[src/rtl/conv_ctrl_param.sv]
`default_nettype none
// +----------------------------------------------------------------------------+
// | conv_ctrl_param: sequencer for a parameterised convolution filter bank.    |
// |   Filter load, row fill, per-window MAC, write-back and row shift.         |
// | Rev 1.0                                                                    |
// +----------------------------------------------------------------------------+
module conv_ctrl_param #(
    parameter int FILT_ROWS = 4,
    parameter int NUM_FILT  = 2,
    parameter int ROW_W     = (FILT_ROWS > 1) ? $clog2(FILT_ROWS) : 1,
    parameter int FILT_W    = (NUM_FILT > 1) ? $clog2(NUM_FILT) : 1
) (
    input  logic              clk,
    input  logic              rst_n,
    input  logic              start,
    input  logic              mem_ready,
    input  logic              filt_cout,
    input  logic              input_j_cout,
    input  logic              calc_done,
    input  logic              write_mem_cout,
    input  logic              table_cout,
    input  logic              it_ends,
    output logic              busy,
    output logic              done,
    output logic              base_ld,
    output logic              in_rewind,
    output logic              out_base_en,
    output logic              mem_rd,
    output logic              mem_wr,
    output logic [1:0]        mem_in_sel,
    output logic              filt_ld,
    output logic              filt_count_en,
    output logic              input_en,
    output logic              input_count_en,
    output logic [ROW_W-1:0]  input_row,
    output logic              tab_count_ld,
    output logic              table_ld,
    output logic              mac_rst,
    output logic              mac_ld,
    output logic              calc_count_en,
    output logic              write_buf_ld,
    output logic              wr_count_en,
    output logic              win_count_en,
    output logic              shift_en,
    output logic              in_count_en,
    output logic [FILT_W-1:0] filt_idx
);

    typedef enum logic [3:0] {
        S_IDLE      = 4'd0,
        S_INIT      = 4'd1,
        S_LD_FILT   = 4'd2,
        S_LD_ROW    = 4'd3,
        S_SETUP     = 4'd4,
        S_WIN       = 4'd5,
        S_CALC      = 4'd6,
        S_BUF       = 4'd7,
        S_ADV       = 4'd8,
        S_WRITE     = 4'd9,
        S_SHIFT     = 4'd10,
        S_NEXT_FILT = 4'd11,
        S_DONE      = 4'd12
    } state_t;

    localparam logic [ROW_W-1:0]  C_LAST_ROW  = ROW_W'(FILT_ROWS - 1);
    localparam logic [FILT_W-1:0] C_LAST_FILT = FILT_W'(NUM_FILT - 1);

    state_t            state_q, state_d;
    logic [ROW_W-1:0]  row_cnt_q, row_cnt_d;
    logic [FILT_W-1:0] filt_idx_q, filt_idx_d;

    always_comb begin
        state_d        = state_q;
        row_cnt_d      = row_cnt_q;
        filt_idx_d     = filt_idx_q;
        busy           = (state_q != S_IDLE);
        done           = 1'b0;
        base_ld        = 1'b0;
        in_rewind      = 1'b0;
        out_base_en    = 1'b0;
        mem_rd         = 1'b0;
        mem_wr         = 1'b0;
        mem_in_sel     = 2'b00;
        filt_ld        = 1'b0;
        filt_count_en  = 1'b0;
        input_en       = 1'b0;
        input_count_en = 1'b0;
        input_row      = '0;
        tab_count_ld   = 1'b0;
        table_ld       = 1'b0;
        mac_rst        = 1'b0;
        mac_ld         = 1'b0;
        calc_count_en  = 1'b0;
        write_buf_ld   = 1'b0;
        wr_count_en    = 1'b0;
        win_count_en   = 1'b0;
        shift_en       = 1'b0;
        in_count_en    = 1'b0;

        case (state_q)
            S_IDLE: begin
                if (start) state_d = S_INIT;
            end
            S_INIT: begin
                base_ld    = 1'b1;
                row_cnt_d  = '0;
                filt_idx_d = '0;
                state_d    = S_LD_FILT;
            end
            // Memory states: request stays up while stalled, enables follow acceptance.
            S_LD_FILT: begin
                mem_rd        = 1'b1;
                mem_in_sel    = 2'b01;
                filt_ld       = mem_ready;
                filt_count_en = mem_ready;
                if (filt_cout && mem_ready) begin
                    row_cnt_d = '0;
                    state_d   = S_LD_ROW;
                end
            end
            S_LD_ROW: begin
                mem_rd         = 1'b1;
                mem_in_sel     = 2'b00;
                input_row      = row_cnt_q;
                input_en       = mem_ready;
                input_count_en = mem_ready;
                if (input_j_cout && mem_ready) begin
                    if (row_cnt_q == C_LAST_ROW) state_d   = S_SETUP;
                    else                         row_cnt_d = row_cnt_q + 1'b1;
                end
            end
            S_SETUP: begin
                tab_count_ld = 1'b1;
                state_d      = S_WIN;
            end
            S_WIN: begin
                table_ld = 1'b1;
                mac_rst  = 1'b1;
                state_d  = S_CALC;
            end
            S_CALC: begin
                mac_ld        = 1'b1;
                calc_count_en = 1'b1;
                if (calc_done) state_d = S_BUF;
            end
            S_BUF: begin
                write_buf_ld = 1'b1;
                wr_count_en  = 1'b1;
                if (write_mem_cout || it_ends) state_d = S_WRITE;
                else if (table_cout)           state_d = S_SHIFT;
                else                           state_d = S_ADV;
            end
            S_ADV: begin
                win_count_en = 1'b1;
                state_d      = S_WIN;
            end
            S_WRITE: begin
                mem_wr      = 1'b1;
                mem_in_sel  = 2'b10;
                out_base_en = mem_ready;
                if (mem_ready) begin
                    if (it_ends)         state_d = S_NEXT_FILT;
                    else if (table_cout) state_d = S_SHIFT;
                    else                 state_d = S_ADV;
                end
            end
            // Older rows slide up in the buffer; only the bottom row is refetched.
            S_SHIFT: begin
                shift_en    = 1'b1;
                in_count_en = 1'b1;
                table_ld    = 1'b1;
                row_cnt_d   = C_LAST_ROW;
                state_d     = S_LD_ROW;
            end
            S_NEXT_FILT: begin
                if (filt_idx_q == C_LAST_FILT) begin
                    state_d = S_DONE;
                end else begin
                    filt_idx_d = filt_idx_q + 1'b1;
                    in_rewind  = 1'b1;
                    state_d    = S_LD_FILT;
                end
            end
            S_DONE: begin
                done    = 1'b1;
                state_d = S_IDLE;
            end
            default: state_d = S_IDLE;
        endcase
    end

    assign filt_idx = filt_idx_q;

    always_ff @(posedge clk or negedge rst_n) begin
        if (!rst_n) begin
            state_q    <= S_IDLE;
            row_cnt_q  <= '0;
            filt_idx_q <= '0;
        end else begin
            state_q    <= state_d;
            row_cnt_q  <= row_cnt_d;
            filt_idx_q <= filt_idx_d;
        end
    end

endmodule
`default_nettype wire

[config.mk]
export PLATFORM = ihp-sg13g2
export DESIGN_NAME = conv_ctrl_param
export DESIGN_NICKNAME = d
export VERILOG_FILES = /design/src/rtl/conv_ctrl_param.sv
export SDC_FILE = /design/constraint.sdc
export NUM_CORES = 1
export LEC_CHECK = 0
export BUFFER_PORTS_ARGS = -buffer_cell sg13g2_buf_1
export CAP_MARGIN = 20
export CORE_AREA = 20 20 83 86
export DETAILED_ROUTE_END_ITERATION = 16
export DIE_AREA = 0 0 103 106
export PLACE_DENSITY = 0.66
export RECOVER_POWER = 25
export SYNTH_ARGS = -nofsm -noshare
export SYNTH_HDL_FRONTEND = slang
export SYNTH_SLANG_ARGS = --single-unit
[constraint.sdc]
create_clock -name clk -period 1.2 [get_ports clk]
set_input_delay 0 -clock clk [delete_from_list [all_inputs] [get_ports clk]]
set_output_delay 0 -clock clk [all_outputs]
set_load 0.005 [all_outputs]
[ihp-sg13g2_excerpts/config.mk]
# From ihp-sg13g2/config.mk (excerpt)
# A value set with ?= is a default, which the design's own settings replace.
export DONT_USE_CELLS += \
sg13g2_lgcp_1 \
sg13g2_sighold \
sg13g2_slgcp_1 \
sg13g2_dfrbp_2
export MIN_ROUTING_LAYER    ?= Metal2
export MAX_ROUTING_LAYER    ?= Metal5
[ihp-sg13g2_excerpts/tech.lef]
# From ihp-sg13g2/lef/sg13g2_tech.lef (excerpt)
LAYER Metal1
  TYPE ROUTING ;
  DIRECTION HORIZONTAL ;
  PITCH 0.42 ;
  WIDTH 0.16 ;
END Metal1
LAYER Metal2
  TYPE ROUTING ;
  DIRECTION VERTICAL ;
  PITCH 0.48 ;
  WIDTH 0.20 ;
END Metal2
LAYER Metal3
  TYPE ROUTING ;
  DIRECTION HORIZONTAL ;
  PITCH 0.42 ;
  WIDTH 0.20 ;
END Metal3
LAYER Metal4
  TYPE ROUTING ;
  DIRECTION VERTICAL ;
  PITCH 0.48 ;
  WIDTH 0.20 ;
END Metal4
LAYER Metal5
  TYPE ROUTING ;
  DIRECTION HORIZONTAL ;
  PITCH 0.42 ;
  WIDTH 0.20 ;
END Metal5
# From ihp-sg13g2/lef/sg13g2_stdcell.lef (excerpt)
SITE CoreSite
  CLASS CORE ;
  SIZE 0.48 BY 3.78 ;
END CoreSite
[ihp-sg13g2_excerpts/setRC.tcl]
# From ihp-sg13g2/setRC.tcl (excerpt)
# Resistance in kohm and capacitance in pF, per um of wire. Final timing uses extracted values instead.
set_layer_rc -layer Metal2 -resistance 2.53519E-03 -capacitance 1.69121E-04
set_layer_rc -layer Metal3 -resistance 1.54329E-03 -capacitance 1.82832E-04
set_layer_rc -layer Metal4 -resistance 6.31424E-04 -capacitance 1.66454E-04
set_layer_rc -layer Metal5 -resistance 6.84051E-04 -capacitance 8.57431E-05
set_wire_rc -signal -resistance 2.07259E-03 -capacitance 1.73072E-04
set_wire_rc -clock -resistance 2.48603E-03 -capacitance 1.44812E-04
[ihp-sg13g2_excerpts/cells.lib]
/* An excerpt, not the whole library; the values are those that the flow read. It holds, for a
   selection of cell families, the type with the most instances after synthesis of the first run. It
   also covers part of the worst setup path after layout of the first run. Delay tables are given
   for some arcs of that path. Other cells, attributes and tables are omitted. */
/* ihp-sg13g2/lib/sg13g2_stdcell_typ_1p20V_25C.lib */
library (sg13g2_stdcell_typ_1p20V_25C) {
  delay_model : table_lookup;
  capacitive_load_unit (1,pf);
  leakage_power_unit : "1pW";
  time_unit : "1ns";
  voltage_unit : "1V";
  nom_temperature : 25;
  nom_voltage : 1.2;
  operating_conditions (sg13g2_stdcell_typ_1p20V_25C) {
    process : 1;
    temperature : 25;
    voltage : 1.2;
  }
  lu_table_template (TIMING_DELAY_7x7ds1) {
    variable_1 : input_net_transition;
    variable_2 : total_output_net_capacitance;
  }
  cell (sg13g2_a21oi_1) {
    area : 9.072;
    cell_leakage_power : 114.477;
    pin (Y) {
      direction : "output";
      function : "!((A1*A2)+B1)";
    }
    pin (A1) {
      direction : "input";
      capacitance : 0.00301392;
      rise_capacitance : 0.00298592;
      fall_capacitance : 0.00304192;
    }
    pin (A2) {
      direction : "input";
      capacitance : 0.00304949;
      rise_capacitance : 0.00309582;
      fall_capacitance : 0.00300316;
    }
    pin (B1) {
      direction : "input";
      capacitance : 0.00287829;
      rise_capacitance : 0.0029488;
      fall_capacitance : 0.00280779;
    }
  }
  cell (sg13g2_buf_1) {
    area : 7.2576;
    cell_leakage_power : 110.317;
    pin (X) {
      direction : "output";
      function : "A";
      timing () {
        related_pin : "A";
        timing_sense : positive_unate;
        timing_type : combinational;
        cell_rise (TIMING_DELAY_7x7ds1) {
          index_1 ("0.0186, 0.0966, 0.174, 0.3294, 0.6408, 1.263, 2.5074");
          index_2 ("0.001, 0.0234, 0.039, 0.0648, 0.108, 0.18, 0.3");
          values ( \
            "0.0497009, 0.115315, 0.158891, 0.230819, 0.350969, 0.551218, 0.884669", \
            "0.0829743, 0.149228, 0.192875, 0.26469, 0.385024, 0.585176, 0.91895", \
            "0.103788, 0.170779, 0.214343, 0.286279, 0.406452, 0.606907, 0.940268", \
            "0.132908, 0.202704, 0.246186, 0.317797, 0.437829, 0.63809, 0.971759", \
            "0.172056, 0.249008, 0.292117, 0.363637, 0.483223, 0.683356, 1.01661", \
            "0.224761, 0.315172, 0.358203, 0.429152, 0.5489, 0.747993, 1.08054", \
            "0.295565, 0.406667, 0.45348, 0.525325, 0.64542, 0.845755, 1.1786" \
          );
        }
      }
    }
    pin (A) {
      direction : "input";
      capacitance : 0.00226339;
      rise_capacitance : 0.00229273;
      fall_capacitance : 0.00223405;
    }
  }
  cell (sg13g2_dfrbpq_1) {
    area : 48.9888;
    cell_leakage_power : 510.516;
    pin (Q) {
      direction : "output";
      function : "IQ";
    }
    pin (CLK) {
      direction : "input";
      capacitance : 0.00276968;
      rise_capacitance : 0.00296935;
      fall_capacitance : 0.00253673;
    }
    pin (D) {
      direction : "input";
      capacitance : 0.00141962;
      rise_capacitance : 0.00140953;
      fall_capacitance : 0.00142972;
    }
    pin (RESET_B) {
      direction : "input";
      capacitance : 0.00508666;
      rise_capacitance : 0.00509659;
      fall_capacitance : 0.00507838;
    }
    ff (IQ,IQN) {
      clear : "RESET_B'";
      clocked_on : "CLK";
      next_state : "D";
    }
  }
  cell (sg13g2_nor2_1) {
    area : 7.2576;
    cell_leakage_power : 82.9235;
    pin (Y) {
      direction : "output";
      function : "!(A+B)";
      timing () {
        related_pin : "A";
        timing_sense : negative_unate;
        timing_type : combinational;
        cell_rise (TIMING_DELAY_7x7ds1) {
          index_1 ("0.0186, 0.0966, 0.174, 0.3294, 0.6408, 1.263, 2.5074");
          index_2 ("0.001, 0.0234, 0.039, 0.0648, 0.108, 0.18, 0.3");
          values ( \
            "0.0419479, 0.172917, 0.262696, 0.410879, 0.65908, 1.07259, 1.76256", \
            "0.0656106, 0.20404, 0.294121, 0.442904, 0.691418, 1.10509, 1.79543", \
            "0.078468, 0.231196, 0.322426, 0.471306, 0.720053, 1.13415, 1.82326", \
            "0.0942048, 0.278964, 0.376611, 0.528871, 0.778382, 1.19248, 1.88214", \
            "0.113173, 0.354733, 0.468592, 0.635964, 0.89528, 1.31255, 2.0027", \
            "0.138483, 0.462657, 0.607311, 0.806095, 1.09842, 1.54006, 2.23976", \
            "0.171975, 0.607649, 0.801928, 1.06065, 1.41535, 1.92632, 2.68189" \
          );
        }
      }
    }
    pin (A) {
      direction : "input";
      capacitance : 0.00304068;
      rise_capacitance : 0.00301218;
      fall_capacitance : 0.00306918;
    }
    pin (B) {
      direction : "input";
      capacitance : 0.00291906;
      rise_capacitance : 0.00299277;
      fall_capacitance : 0.00284534;
    }
  }
  cell (sg13g2_or2_1) {
    area : 9.072;
    pin (X) {
      direction : "output";
      function : "(A+B)";
      timing () {
        related_pin : "A";
        timing_sense : positive_unate;
        timing_type : combinational;
        cell_rise (TIMING_DELAY_7x7ds1) {
          index_1 ("0.0186, 0.0966, 0.174, 0.3294, 0.6408, 1.263, 2.5074");
          index_2 ("0.001, 0.0234, 0.039, 0.0648, 0.108, 0.18, 0.3");
          values ( \
            "0.0563667, 0.122341, 0.165774, 0.237463, 0.357008, 0.555979, 0.887581", \
            "0.0935304, 0.160028, 0.203514, 0.275138, 0.394738, 0.594669, 0.925671", \
            "0.117497, 0.184864, 0.228309, 0.299867, 0.419418, 0.618627, 0.95038", \
            "0.152188, 0.221451, 0.264793, 0.336617, 0.45612, 0.655116, 0.987167", \
            "0.198737, 0.275622, 0.318411, 0.389313, 0.508599, 0.707384, 1.03908", \
            "0.261431, 0.350174, 0.393657, 0.464476, 0.583084, 0.781821, 1.1128", \
            "0.339497, 0.449747, 0.495955, 0.566761, 0.686559, 0.884863, 1.21571" \
          );
        }
      }
    }
    pin (A) {
      direction : "input";
      capacitance : 0.00246875;
      rise_capacitance : 0.0024593;
      fall_capacitance : 0.00247819;
    }
    pin (B) {
      direction : "input";
      capacitance : 0.00229712;
      rise_capacitance : 0.00234896;
      fall_capacitance : 0.00224527;
    }
  }
}
Use of the excerpt's cells after synthesis of the first run:

Cells by type
* nor2_1: count 13, area 94.3 sq um
* a21oi_1: count 10, area 90.7 sq um
* buf_1: count 8, area 58.1 sq um
* dfrbpq_1: count 7, area 342.9 sq um
* or2_1: count 3, area 27.2 sq um
* other types (20): count 67, area 654.9 sq um
* total: count 108, area 1268.2 sq um

Worst setup path after layout of the first run, arc by arc:

Loads are pin plus wire capacitance. Wire resistance can move a delay away from a plain table lookup.

* path kind: reg2out
* clock arrival at the launching flip-flop: 0.1484 ns

Arc by arc
* dfrbpq_1: arc CLK -> Q, edge in and out rise -> rise, input wire delay 0.0000 ns, slew at the input 0.0464 ns, output load 0.0237 pF, cell delay 0.2359 ns
* buf_1: arc A -> X, edge in and out rise -> rise, input wire delay 0.0003 ns, slew at the input 0.1024 ns, output load 0.0215 pF, cell delay 0.1450 ns
* nand2b_1: arc B -> Y, edge in and out rise -> fall, input wire delay 0.0002 ns, slew at the input 0.0954 ns, output load 0.0110 pF, cell delay 0.1086 ns
* nor2_1: arc A -> Y, edge in and out fall -> rise, input wire delay 0.0001 ns, slew at the input 0.0809 ns, output load 0.0244 pF, cell delay 0.2030 ns
* or2_1: arc A -> X, edge in and out rise -> rise, input wire delay 0.0003 ns, slew at the input 0.2134 ns, output load 0.0030 pF, cell delay 0.1323 ns
* buf_1: arc A -> X, edge in and out rise -> rise, input wire delay 0.0000 ns, slew at the input 0.0298 ns, output load 0.0083 pF, cell delay 0.0759 ns

* arrival time: 1.0502 ns
* required time: 1.2000 ns
* slack: 0.1498 ns

==> results of run 1 <==
worst max path at each step:
stage / start / endpoint / cells after the start
2_1_floorplan: state_q[0] / state_q[0] / 6
3_3_place_gp: state_q[1] / state_q[1] / 6
3_5_place_dp: state_q[1] / state_q[1] / 6
4_1_cts: state_q[0] / out_base_en / 6
5_1_grt: state_q[0] / out_base_en / 6
6_report: state_q[3] / table_ld / 5
what timing repair did:
action / 4_1_cts / 5_1_grt
setup buffers: 0 / 0
endpoints found under the setup margin: 0 / 1
resized for setup: 0 / 3
Yosys cell counts:
library cell	instances	area, µm²
sg13g2_nor2b_1	8	72.6
sg13g2_a21o_1	1	12.7
sg13g2_and2_1	6	54.4
sg13g2_nand4_1	3	32.7
sg13g2_nor3_1	7	63.5
sg13g2_dfrbpq_1	7	343
sg13g2_or3_1	1	12.7
sg13g2_nor2_2	2	21.8
sg13g2_nand3b_1	1	12.7
sg13g2_buf_2	2	18.1
sg13g2_mux2_1	1	18.1
sg13g2_nand2_1	7	50.8
sg13g2_inv_1	6	32.7
sg13g2_nand2b_1	5	45.4
sg13g2_or2_1	3	27.2
sg13g2_nand3_1	3	27.2
sg13g2_a22oi_1	3	32.5
sg13g2_a21oi_1	10	90.7
sg13g2_o21ai_1	5	45.4
sg13g2_and3_1	2	25.4
sg13g2_buf_1	8	58.1
sg13g2_buf_8	2	47.2
sg13g2_nor2_1	13	94.3
sg13g2_a221oi_1	1	14.5
sg13g2_nand2b_2	1	14.5
critical path, delay by kind of cell, from the launching register on:
family	cells	cell delay (ns)
buf+inv	2	0.23
flops	1	0.24
simple gates	3	0.44
flip-flops by register name, summed over array words and instances, names as in the netlist:
register / cells
filt_idx: 1
row_cnt_q: 2
state_q: 4
layer usage:
metal | part of all wire, % | track usage, % | vias up
Metal4 | 2.0 | 0 | 0
Metal5 | 0 | 0 | -
Metal2 | 57 | 12.4 | 352
Metal3 | 41 | 5.53 | 16
Metal1 | - | - | 437
cell type report:
type	instances	area [µm²]
multi-input combinational	83	769
clock inverter	1	5.44
fill	266	2250
inverter	6	32.7
sequential	7	343
timing repair buffer	47	347
clock buffer	3	27.2
power by group through the flow:
stage          logic [mW]  clock network (mW)  registers [mW]
4_1_cts              1.03               0.107           0.551
5_1_grt              1.17               0.115           0.560
3_3_place_gp         1.02                   0           0.553
3_5_place_dp         1.03                   0           0.554
6_report             1.03               0.105           0.550
2_1_floorplan       0.796                   0           0.527
stage by stage:
step                instances  instance area (µm²)  total power, mW  setup slack [ns]
finish                    147                 1520             1.69             0.150
global route              147                 1520             1.85            0.0465
CTS                       147                 1520             1.69            0.0583
detailed placement        143                 1490             1.59             0.162
global placement          143                 1490             1.57             0.188
floorplan                 108                 1270             1.32             0.273
cell families after synthesis:
kind of cell | share of synthesized area [%]
AND/OR/NAND/NOR | 43.8
AO/OA/AOI/OAI | 15.4
buffers and inverters | 12.3
flip-flops | 27.0
multiplexers | 1.43
==> run summary, run 1 <==
OUTCOME
--------------------------------------------------------------------------------------
Outcome                                                                   finished, final reports clean

POWER AND IR DROP
--------------------------------------------------------------------------------------
P per Cell Area                                                            1110 nW/µm²
Leak Pwr                                                                        142 nW
Worst-case vdd ir drop                                                       0.00519 V
Sw Pwr                                                                        0.706 mW
Clock share of power                                                              6.2%
Relative contribution of combinational cells to total power                      61.2%
Register share of total power                                                    32.6%
Internal Dissipation                                                          0.982 mW
Net Sw Frac                                                                      41.8%

FINISH
--------------------------------------------------------------------------------------
Share of cells above drive strength 1                                            6.12%
Antenna diode instance count                                                         0
Utilization after layout                                                         40.4%
Leading cell type in the layout, fill and taps excluded                   sg13g2_buf_1
Layout area overhead                                                             20.2%
NumNets Final                                                                      158
Leading cell types in the layout, fill and taps excluded                  sg13g2_buf_1, sg13g2_nor2_1, sg13g2_a21oi_1

STA
--------------------------------------------------------------------------------------
Max Clk Rate                                                                 0.952 GHz
Final critical delay including setup and external delays                       1.05 ns
Fin Clk Skew                                                                0.00169 ns
Number of hold violations in the final report                                        0
Number of setup violations in the final report                                       0
Final setup TNS                                                                   0 ns
Number of max-slew violations in the final report                                    0
Number of max-fanout violations in the final report                                  0
Tightest Pin Transition                                                       0.223 ns
Share of the cycle needed by the critical path after routing                     87.5%
RSZ-0062 raised after global routing                                                no
Relative slew margins                                                            91.1%
Worst hold margin                                                             0.162 ns

DETAILED ROUTING
--------------------------------------------------------------------------------------
ANT nets after route                                                                 0
Metal4 WL post-DR                                                                63 µm
Count of routing violations after the opening detailed-route iteration              97
Pre-antenna DRT Iters                                                                4
Avg WL per Cell                                                                21.6 µm
Routed Wire Length                                                             3180 µm
Via-per-instance ratio                                                            5.48
Metal2 wire length                                                             1800 µm
Via count                                                                          805
Count of unresolved DRC violations after routing                                     0
Detail Route Metal3 WL                                                         1310 µm

GLOBAL ROUTING
--------------------------------------------------------------------------------------
Antenna violations before repair                                                     0
Global route overflow                                                                0
Vias in the first global route                                                     788
Global-route wire length before repair                                         5130 µm
Pin count of the biggest net entering global routing                                 9
Overall global routing resource usage                                            4.21%

SETUP PATH
--------------------------------------------------------------------------------------
Startpoint types                                                                  flop
Worst reg2reg path depth                                                             6
Maximum fanout encountered on the critical timing path                               6
Worst r2r dst                                                               state_q[1]
Endpoint class of the critical path                                         output pin
Worst EP arrival                                                               1.05 ns
Worst path most repeated cell                                             sg13g2_buf_1
Reg2reg start                                                               state_q[1]
Slack of the worst reg-to-reg path                                             0.17 ns
Maximum cell stage delay along the critical path                               0.24 ns
Required time at the endpoint of the critical path                             1.20 ns
CP Cell Sequence                                                          buf_1 -> nand2b_1 -> nor2_1 -> or2_1 -> buf_1
Library cell contributing the largest single delay on the critical path   sg13g2_dfrbpq_1
Critical path type                                                             reg2out

SYNTH
--------------------------------------------------------------------------------------
Warnings, synthesis                                                                  1
Register bit count reported by yosys                                                 7
Synthesized netlist net count                                                      118
Combined area of all synthesized cells                                        1270 µm²
Seq/Total Area, Yosys                                                            27.0%
Synthesized area per cell                                                     11.7 µm²
Post-Syn Instances                                                                 108
Distinct cells, synth                                                               25

FLOORPLANNING
--------------------------------------------------------------------------------------
Die outline width                                                               103 µm
Placeable core region                                                         3770 µm²
Top-level I/O count                                                                 36
Die Outline Area                                                             10900 µm²
Vertical die dimension                                                          106 µm
Tapcell Cnt                                                                          0
Number of standard-cell rows in the floorplan                                       16
Starting Density                                                                 33.6%

CLOCKING
--------------------------------------------------------------------------------------
Clock-pin transition on the worst setup and hold timing paths                  0.05 ns
Insertion delay of the later-clocked pin in the worst-skew pair                0.15 ns
Hold-fix buffers, CTS                                                                0
CTS tree                                                                         built
H-tree depth                                                                         1
Largest buffer count on any clock path                                               2
Number of buffers inserted during clock tree synthesis                               3
Number of sinks on the clock net                                                     7
Root buffer selected by CTS                                               sg13g2_buf_2

PLACED DESIGN
--------------------------------------------------------------------------------------
Port Buffer Count                                                                   35
Last weighted congestion value of the routability-driven placer                  0.557
Detailed placer's ending HPWL                                                  2690 µm

MIN PATH
--------------------------------------------------------------------------------------
Endpoint, Worst Hold                                                        state_q[1]
Worst Hold Depth                                                                     5
Min-delay worst type                                                            in2reg
Source of the worst hold timing path                                             start

FLOW RUN
--------------------------------------------------------------------------------------
Max-cap violations                                                                   0

Note: power is estimated with default switching activity, not from simulation.
==> run 2: changes to the inputs <==
--- a/config.mk
+++ b/config.mk
@@ -5,12 +5,13 @@
 export SDC_FILE = /design/constraint.sdc
 export NUM_CORES = 1
 export LEC_CHECK = 0
+export ABC_AREA = 1
 export BUFFER_PORTS_ARGS = -buffer_cell sg13g2_buf_1
 export CAP_MARGIN = 20
 export CORE_AREA = 20 20 83 86
 export DETAILED_ROUTE_END_ITERATION = 16
 export DIE_AREA = 0 0 103 106
-export PLACE_DENSITY = 0.66
+export PLACE_DENSITY = 0.64
 export RECOVER_POWER = 25
 export SYNTH_ARGS = -nofsm -noshare
 export SYNTH_HDL_FRONTEND = slang
==> run 2 against run 1 <==
Compared with the run above: sequential power fell by 8.5%; synthesized area fell by 5.4%; combinational power fell by 38%; wire length fell by 2.6%; via count fell by 5.0%.
==> run summary, run 2 <==
FINISH
----------------------------------------------------------------------------------------
Share of cells above drive strength 1                                              11.0%
NumNets Final                                                                        157
Top reg by flops                                                                 state_q
Leading cell types in the layout, fill and taps excluded                    sg13g2_buf_1, sg13g2_nand2_1, sg13g2_nor2_1
Leading cell type in the layout, fill and taps excluded                     sg13g2_buf_1
Flip-flop count of the largest register after layout                                   4
Utilization after layout                                                           38.0%
Antenna diode instance count                                                           0
Layout area overhead                                                               19.5%

STA
----------------------------------------------------------------------------------------
Tightest Pin Transition                                                         0.191 ns
Worst hold margin                                                              0.0768 ns
Share of the cycle needed by the critical path after routing                       85.3%
Max Clk Rate                                                                   0.977 GHz
Relative slew margins                                                              92.4%
Number of setup violations in the final report                                         0
Fin Clk Skew                                                                 0.000151 ns
Final critical delay including setup and external delays                         1.02 ns
RSZ-0062 raised after global routing                                                  no
Number of hold violations in the final report                                          0
Number of max-slew violations in the final report                                      0
Final setup TNS                                                                     0 ns
Number of max-fanout violations in the final report                                    0

SETUP PATH
----------------------------------------------------------------------------------------
Worst EP arrival                                                                 1.05 ns
Library cell contributing the largest single delay on the critical path     sg13g2_dfrbpq_1
Maximum cell stage delay along the critical path                                 0.26 ns
Worst r2r dst                                                                 state_q[0]
Slack of the worst reg-to-reg path                                               0.18 ns
Stages on the worst setup path                                                         8
Startpoint types                                                                    flop
Bufs and invs on worst path                                                            0
Reg2reg start                                                                 state_q[1]
Maximum fanout encountered on the critical timing path                                 7
Category of cells accounting for the largest share of critical-path delay   simple AND/OR/NAND/NOR gates
Timing startpoint of the critical path                                        state_q[1]
Required time at the endpoint of the critical path                               1.23 ns
Endpoint class of the critical path                                                 flop
Worst reg2reg path depth                                                               8
Worst path most repeated cell                                               sg13g2_nand2_1
CP Cell Sequence                                                            nand2_1 -> nor2_2 -> nand2_1 -> nand2_2 -> nor2_2 -> nand2_2 -> nand2_1 -> nand2_1
Critical path type                                                               reg2reg
Worst Setup EP                                                                state_q[0]

CLOCKING
----------------------------------------------------------------------------------------
Clock-pin transition on the worst setup and hold timing paths                    0.04 ns
Insertion delay of the later-clocked pin in the worst-skew pair                  0.14 ns
H-tree depth                                                                           1
Buffer count from post-CTS setup fixing                                                0
Count of instances resized after the clock tree is built                               0
Number of buffers inserted during clock tree synthesis                                 3
CTS tree                                                                           built
Root buffer selected by CTS                                                 sg13g2_buf_2
Hold-fix buffers, CTS                                                                  0
Number of sinks on the clock net                                                       7
Largest buffer count on any clock path                                                 2

DETAILED ROUTING
----------------------------------------------------------------------------------------
Avg WL per Cell                                                                  21.2 µm
Via-per-instance ratio                                                              5.24
ANT nets after route                                                                   0
Via count                                                                            765
Count of unresolved DRC violations after routing                                       0
Pre-antenna DRT Iters                                                                  4
Count of routing violations after the opening detailed-route iteration                67
Routed Wire Length                                                               3090 µm

FLOORPLANNING
----------------------------------------------------------------------------------------
Die Outline Area                                                               10900 µm²
Die outline width                                                                 103 µm
Tapcell Cnt                                                                            0
Number of standard-cell rows in the floorplan                                         16
Placeable core region                                                           3770 µm²
Vertical die dimension                                                            106 µm
Top-level I/O count                                                                   36
Starting Density                                                                   31.8%

PLACED DESIGN
----------------------------------------------------------------------------------------
Last weighted congestion value of the routability-driven placer                    0.565
Detailed placer's ending HPWL                                                    2730 µm
Port Buffer Count                                                                     35

SYNTH
----------------------------------------------------------------------------------------
Register bit count reported by yosys                                                   7
Distinct cells, synth                                                                 18
Leading post-synthesis cells by instance count                              sg13g2_nand2_1, sg13g2_nor2_1, sg13g2_inv_1
Warnings, synthesis                                                                    1
Post-Syn Instances                                                                   113
Most common cell in the synthesized netlist                                 sg13g2_nand2_1
Seq/Total Area, Yosys                                                              28.6%
Area share of the largest cell type after synthesis                                28.6%
Synthesized area per cell                                                       10.6 µm²
Most area-hungry cell type in the Yosys netlist                             sg13g2_dfrbpq_1
Ranking of synthesized cells by area                                        sg13g2_dfrbpq_1, sg13g2_nand2_1, sg13g2_nor2_1
Combined area of all synthesized cells                                          1200 µm²
Predominant post-synthesis flop cell                                        sg13g2_dfrbpq_1
Synthesized netlist net count                                                        123

GLOBAL ROUTING
----------------------------------------------------------------------------------------
Global route overflow                                                                  0
Vias in the first global route                                                       785
Overall global routing resource usage                                              4.09%
Antenna violations before repair                                                       0
Pin count of the biggest net entering global routing                                   8
Global-route wire length before repair                                           4920 µm

OUTCOME
----------------------------------------------------------------------------------------
Outcome                                                                     finished, final reports clean

POWER AND IR DROP
----------------------------------------------------------------------------------------
Leak Pwr                                                                          147 nW
Worst-case vdd ir drop                                                         0.00455 V
P per Cell Area                                                               868 nW/µm²

FLOW RUN
----------------------------------------------------------------------------------------
Max-cap violations                                                                     0

MIN PATH
----------------------------------------------------------------------------------------
Min-delay worst type                                                              in2reg

==> run 2: where the power goes <==
group | internal, mW | switching (mW)
sequential | 0.435 | 0.0682
combinational | 0.235 | 0.405
clock | 0.0517 | 0.0493
total | 0.721 | 0.522
==> run 2: cell families after synthesis <==
kind of cell | count (synthesis) | synth area share (%)
AO/OA/AOI/OAI | 7 | 5.75
buffers and inverters | 21 | 11.6
flip-flops | 7 | 28.6
AND/OR/NAND/NOR | 78 | 54.0
==> run 2: per-layer routing <==
metal,track usage (%),vias up,part of all wire [%],wire length [µm]
Metal1,-,416,-,-
Metal2,10.9,339,56,1720
Metal3,6.19,10,43,1340
Metal4,0,0,1.1,33
Metal5,0,-,0,0
==> run 2: cell type report <==
class	count	area, µm²
Multi-Input combinational cell	85	713
Timing Repair Buffer	35	254
Inverter	15	90.7
Fill cell	269	2340
Clock buffer	3	27.2
Clock inverter	1	5.44
Sequential cell	7	343
==> run 2: stage by stage <==
| step | total power, mW | instances | instance area [µm²] | worst slack, ns |
|---|---|---|---|---|
| floorplan | 0.956 | 113 | 1200 | 0.348 |
| global placement | 1.15 | 142 | 1410 | 0.193 |
| detailed placement | 1.16 | 142 | 1410 | 0.200 |
| CTS | 1.26 | 146 | 1440 | 0.187 |
| global route | 1.36 | 146 | 1430 | 0.0367 |
| finish | 1.24 | 146 | 1430 | 0.176 |
==> run 2: worst min path at each step <==
stage                         start     endpoint  cells after the start
after global placement    calc_done   state_q[2]                      4
after floorplan           mem_ready  out_base_en                      2
after CTS                 calc_done   state_q[2]                      4
after detailed placement  calc_done   state_q[2]                      4
after global routing      calc_done   state_q[2]                      4
final                     calc_done   state_q[2]                      4
==> run 2: worst register-to-register path: stages (launching register included) <==
cell	delay (ns)
sg13g2_dfrbpq_1	0.26
sg13g2_nand2_1	0.19
sg13g2_nor2_2	0.13
sg13g2_nand2_1	0.10
sg13g2_nand2_2	0.06
sg13g2_nor2_2	0.05
sg13g2_nand2_2	0.04
sg13g2_nand2_1	0.05
sg13g2_nand2_1	0.04
==> run 3: changes to the inputs <==
--- a/config.mk
+++ b/config.mk
@@ -8,11 +8,12 @@
 export ABC_AREA = 1
 export BUFFER_PORTS_ARGS = -buffer_cell sg13g2_buf_1
 export CAP_MARGIN = 20
-export CORE_AREA = 20 20 83 86
+export CORE_AREA = 18 18 81 84
 export DETAILED_ROUTE_END_ITERATION = 16
-export DIE_AREA = 0 0 103 106
+export DIE_AREA = 0 0 99 102
 export PLACE_DENSITY = 0.64
 export RECOVER_POWER = 25
+export REMOVE_ABC_BUFFERS = 1
 export SYNTH_ARGS = -nofsm -noshare
 export SYNTH_HDL_FRONTEND = slang
 export SYNTH_SLANG_ARGS = --single-unit
==> run 3 against run 2 <==
Compared with the run above: critical path depth did not move; final area grew 0.25%; combinational power about the same; clock-buffer cell count unchanged; worst hold slack got worse by 0.0049 ns; power grew 1.2%; non-clock buffer count did not move; worst setup slack worse by 0.021 ns; die area fell by 7.5%; critical path type unchanged; largest cell class unchanged; largest power group unchanged.
==> run summary, run 3 (synthesis gave the netlist of run 2 again) <==
DETAILED ROUTING
----------------------------------------------------------------------------------------
Avg WL per Cell                                                                  21.2 µm
Count of routing violations after the opening detailed-route iteration                74
ANT nets after route                                                                   0
Metal2 wire length                                                               1800 µm
Pre-antenna DRT Iters                                                                  4
Count of unresolved DRC violations after routing                                       0
Detail Route Metal3 WL                                                           1270 µm
Routed Wire Length                                                               3090 µm
Metal4 WL post-DR                                                                  23 µm
Via count                                                                            769
Via-per-instance ratio                                                              5.27

FINISH
----------------------------------------------------------------------------------------
Antenna diode instance count                                                           0
Leading cell types in the layout, fill and taps excluded                    sg13g2_buf_1, sg13g2_nand2_1, sg13g2_nor2_1
Layout area overhead                                                               19.8%
NumNets Final                                                                        157
Top reg by flops                                                                 state_q
Post-route cell area                                                            1440 µm²
Flip-flop count of the largest register after layout                                   4
Non-filler instance count after layout                                               146
Leading cell type in the layout, fill and taps excluded                     sg13g2_buf_1
Share of cells above drive strength 1                                              11.6%

SETUP PATH
----------------------------------------------------------------------------------------
Category of cells accounting for the largest share of critical-path delay   simple AND/OR/NAND/NOR gates
Required time at the endpoint of the critical path                               1.25 ns
Maximum cell stage delay along the critical path                                 0.28 ns
Library cell contributing the largest single delay on the critical path     sg13g2_dfrbpq_1
Maximum fanout encountered on the critical timing path                                 7
Critical path type                                                               reg2reg
Worst path most repeated cell                                               sg13g2_nand2_1
CP Cell Sequence                                                            inv_1 -> nand2_1 -> nor2_1 -> nor2_1 -> nor2b_1 -> nand2_1 -> nand2_1 -> nand2_1
Bufs and invs on worst path                                                            1
Worst EP arrival                                                                 1.09 ns
Startpoint types                                                                    flop
Endpoint class of the critical path                                                 flop

POWER AND IR DROP
----------------------------------------------------------------------------------------
Leak Pwr                                                                          160 nW
Internal Dissipation                                                            0.723 mW
Relative contribution of combinational cells to total power                        51.1%
Worst-case vdd ir drop                                                         0.00596 V
Clock share of power                                                                8.6%
Net Sw Frac                                                                        42.6%
Register share of total power                                                      40.3%
P per Cell Area                                                               876 nW/µm²
Sw Pwr                                                                          0.536 mW

CLOCKING
----------------------------------------------------------------------------------------
Buffer count from post-CTS setup fixing                                                0
Root buffer selected by CTS                                                 sg13g2_buf_2
Number of sinks on the clock net                                                       7
Clock-pin transition on the worst setup and hold timing paths                    0.05 ns
Number of buffers inserted during clock tree synthesis                                 3
CTS tree                                                                           built
H-tree depth                                                                           1
Insertion delay of the later-clocked pin in the worst-skew pair                  0.16 ns
Count of instances resized after the clock tree is built                               0
Hold-fix buffers, CTS                                                                  0
Largest buffer count on any clock path                                                 2

FLOORPLANNING
----------------------------------------------------------------------------------------
Placeable core region                                                           4010 µm²
Die outline width                                                                  99 µm
Tapcell Cnt                                                                            0
Die Outline Area                                                               10100 µm²
Number of standard-cell rows in the floorplan                                         17
Vertical die dimension                                                            102 µm
Starting Density                                                                   29.9%
Top-level I/O count                                                                   36

STA
----------------------------------------------------------------------------------------
Relative slew margins                                                              91.7%
Fin Clk Skew                                                                  0.00835 ns
RSZ-0062 raised after global routing                                                  no
Number of max-fanout violations in the final report                                    0
Tightest Pin Transition                                                         0.207 ns
Final critical delay including setup and external delays                         1.04 ns
Number of hold violations in the final report                                          0
Number of max-slew violations in the final report                                      0
Share of the cycle needed by the critical path after routing                       87.0%
Number of setup violations in the final report                                         0
Max Clk Rate                                                                   0.957 GHz
Final setup TNS                                                                     0 ns

MIN PATH
----------------------------------------------------------------------------------------
Min-delay worst type                                                              in2reg

FLOW RUN
----------------------------------------------------------------------------------------
Max-cap violations                                                                     0

OUTCOME
----------------------------------------------------------------------------------------
Outcome                                                                     finished, final reports clean

GLOBAL ROUTING
----------------------------------------------------------------------------------------
Overall global routing resource usage                                              4.61%
Global-route wire length before repair                                           4970 µm
Global route overflow                                                                  0
Pin count of the biggest net entering global routing                                   8
Antenna violations before repair                                                       0
Vias in the first global route                                                       784

PLACED DESIGN
----------------------------------------------------------------------------------------
Detailed placer's ending HPWL                                                    2740 µm
Port Buffer Count                                                                     35
Last weighted congestion value of the routability-driven placer                    0.527
Placed instance count                                                                142
Placed standard-cell area                                                       1410 µm²

run 3: changes by cell type in the layout (fill, tap and decap cells not counted):
| cell | change |
|---|---|
| sg13g2_nand2_2 | +1 |
| sg13g2_nand2_1 | -1 |
run 3: path summary, 6_finish.rpt:
path | start | end | cells after the start | slack, ns
worst min-delay path | calc_done | state_q[2] | 4 | 0.07
max in group asynchronous | rst_n | row_cnt_q[1] | 1 | 0.99
worst max-delay path | state_q[1] | state_q[1] | 8 | 0.16
worst max register to register | state_q[1] | state_q[1] | 8 | 0.16
min in group asynchronous | rst_n | state_q[1] | 1 | 0.18
worst min register to register | row_cnt_q[1] | row_cnt_q[1] | 2 | 0.35
run 3: stage by stage:
stage	utilization [%]	total power [mW]	hold slack (ns)	setup slack (ns)
6_report	35.8	1.26	0.0719	0.156
5_1_grt	35.8	1.38	0.0688	0.0282
4_1_cts	36.0	1.27	0.0774	0.151
3_5_place_dp	35.2	1.16	0.236	0.176
3_3_place_gp	35.2	1.14	0.222	0.230
2_1_floorplan	-	0.948	0.0927	0.334
run 3: metal layers:
metal | up-vias | GRT usage (%) | share of wire [%]
Metal1 | 414 | - | -
Metal2 | 344 | 12.9 | 58
Metal3 | 11 | 6.21 | 41
Metal4 | 0 | 0 | 0.74
Metal5 | - | 0 | 0
run 3: worst min-delay path, stage by stage:
cell	delay [ns]
sg13g2_buf_1	0.05
sg13g2_inv_1	0.03
sg13g2_nand2_1	0.05
sg13g2_nand2_1	0.05
run 3: power groups by stage:
| stage | Clock, mW | Sequential, mW | Combinational [mW] |
|---|---|---|---|
| final | 0.108 | 0.507 | 0.643 |
| after global routing | 0.125 | 0.520 | 0.739 |
| after CTS | 0.110 | 0.511 | 0.646 |
| after detailed placement | 0 | 0.511 | 0.646 |
| after global placement | 0 | 0.507 | 0.635 |
| after floorplan | 0 | 0.494 | 0.454 |
run 3: final cells by class:
class | instances | area (µm²)
Clock inverter | 1 | 5.44
Sequential cell | 7 | 343
Multi-Input combinational cell | 85 | 717
Inverter | 15 | 90.7
Clock buffer | 3 | 27.2
Fill cell | 294 | 2570
Timing Repair Buffer | 35 | 254
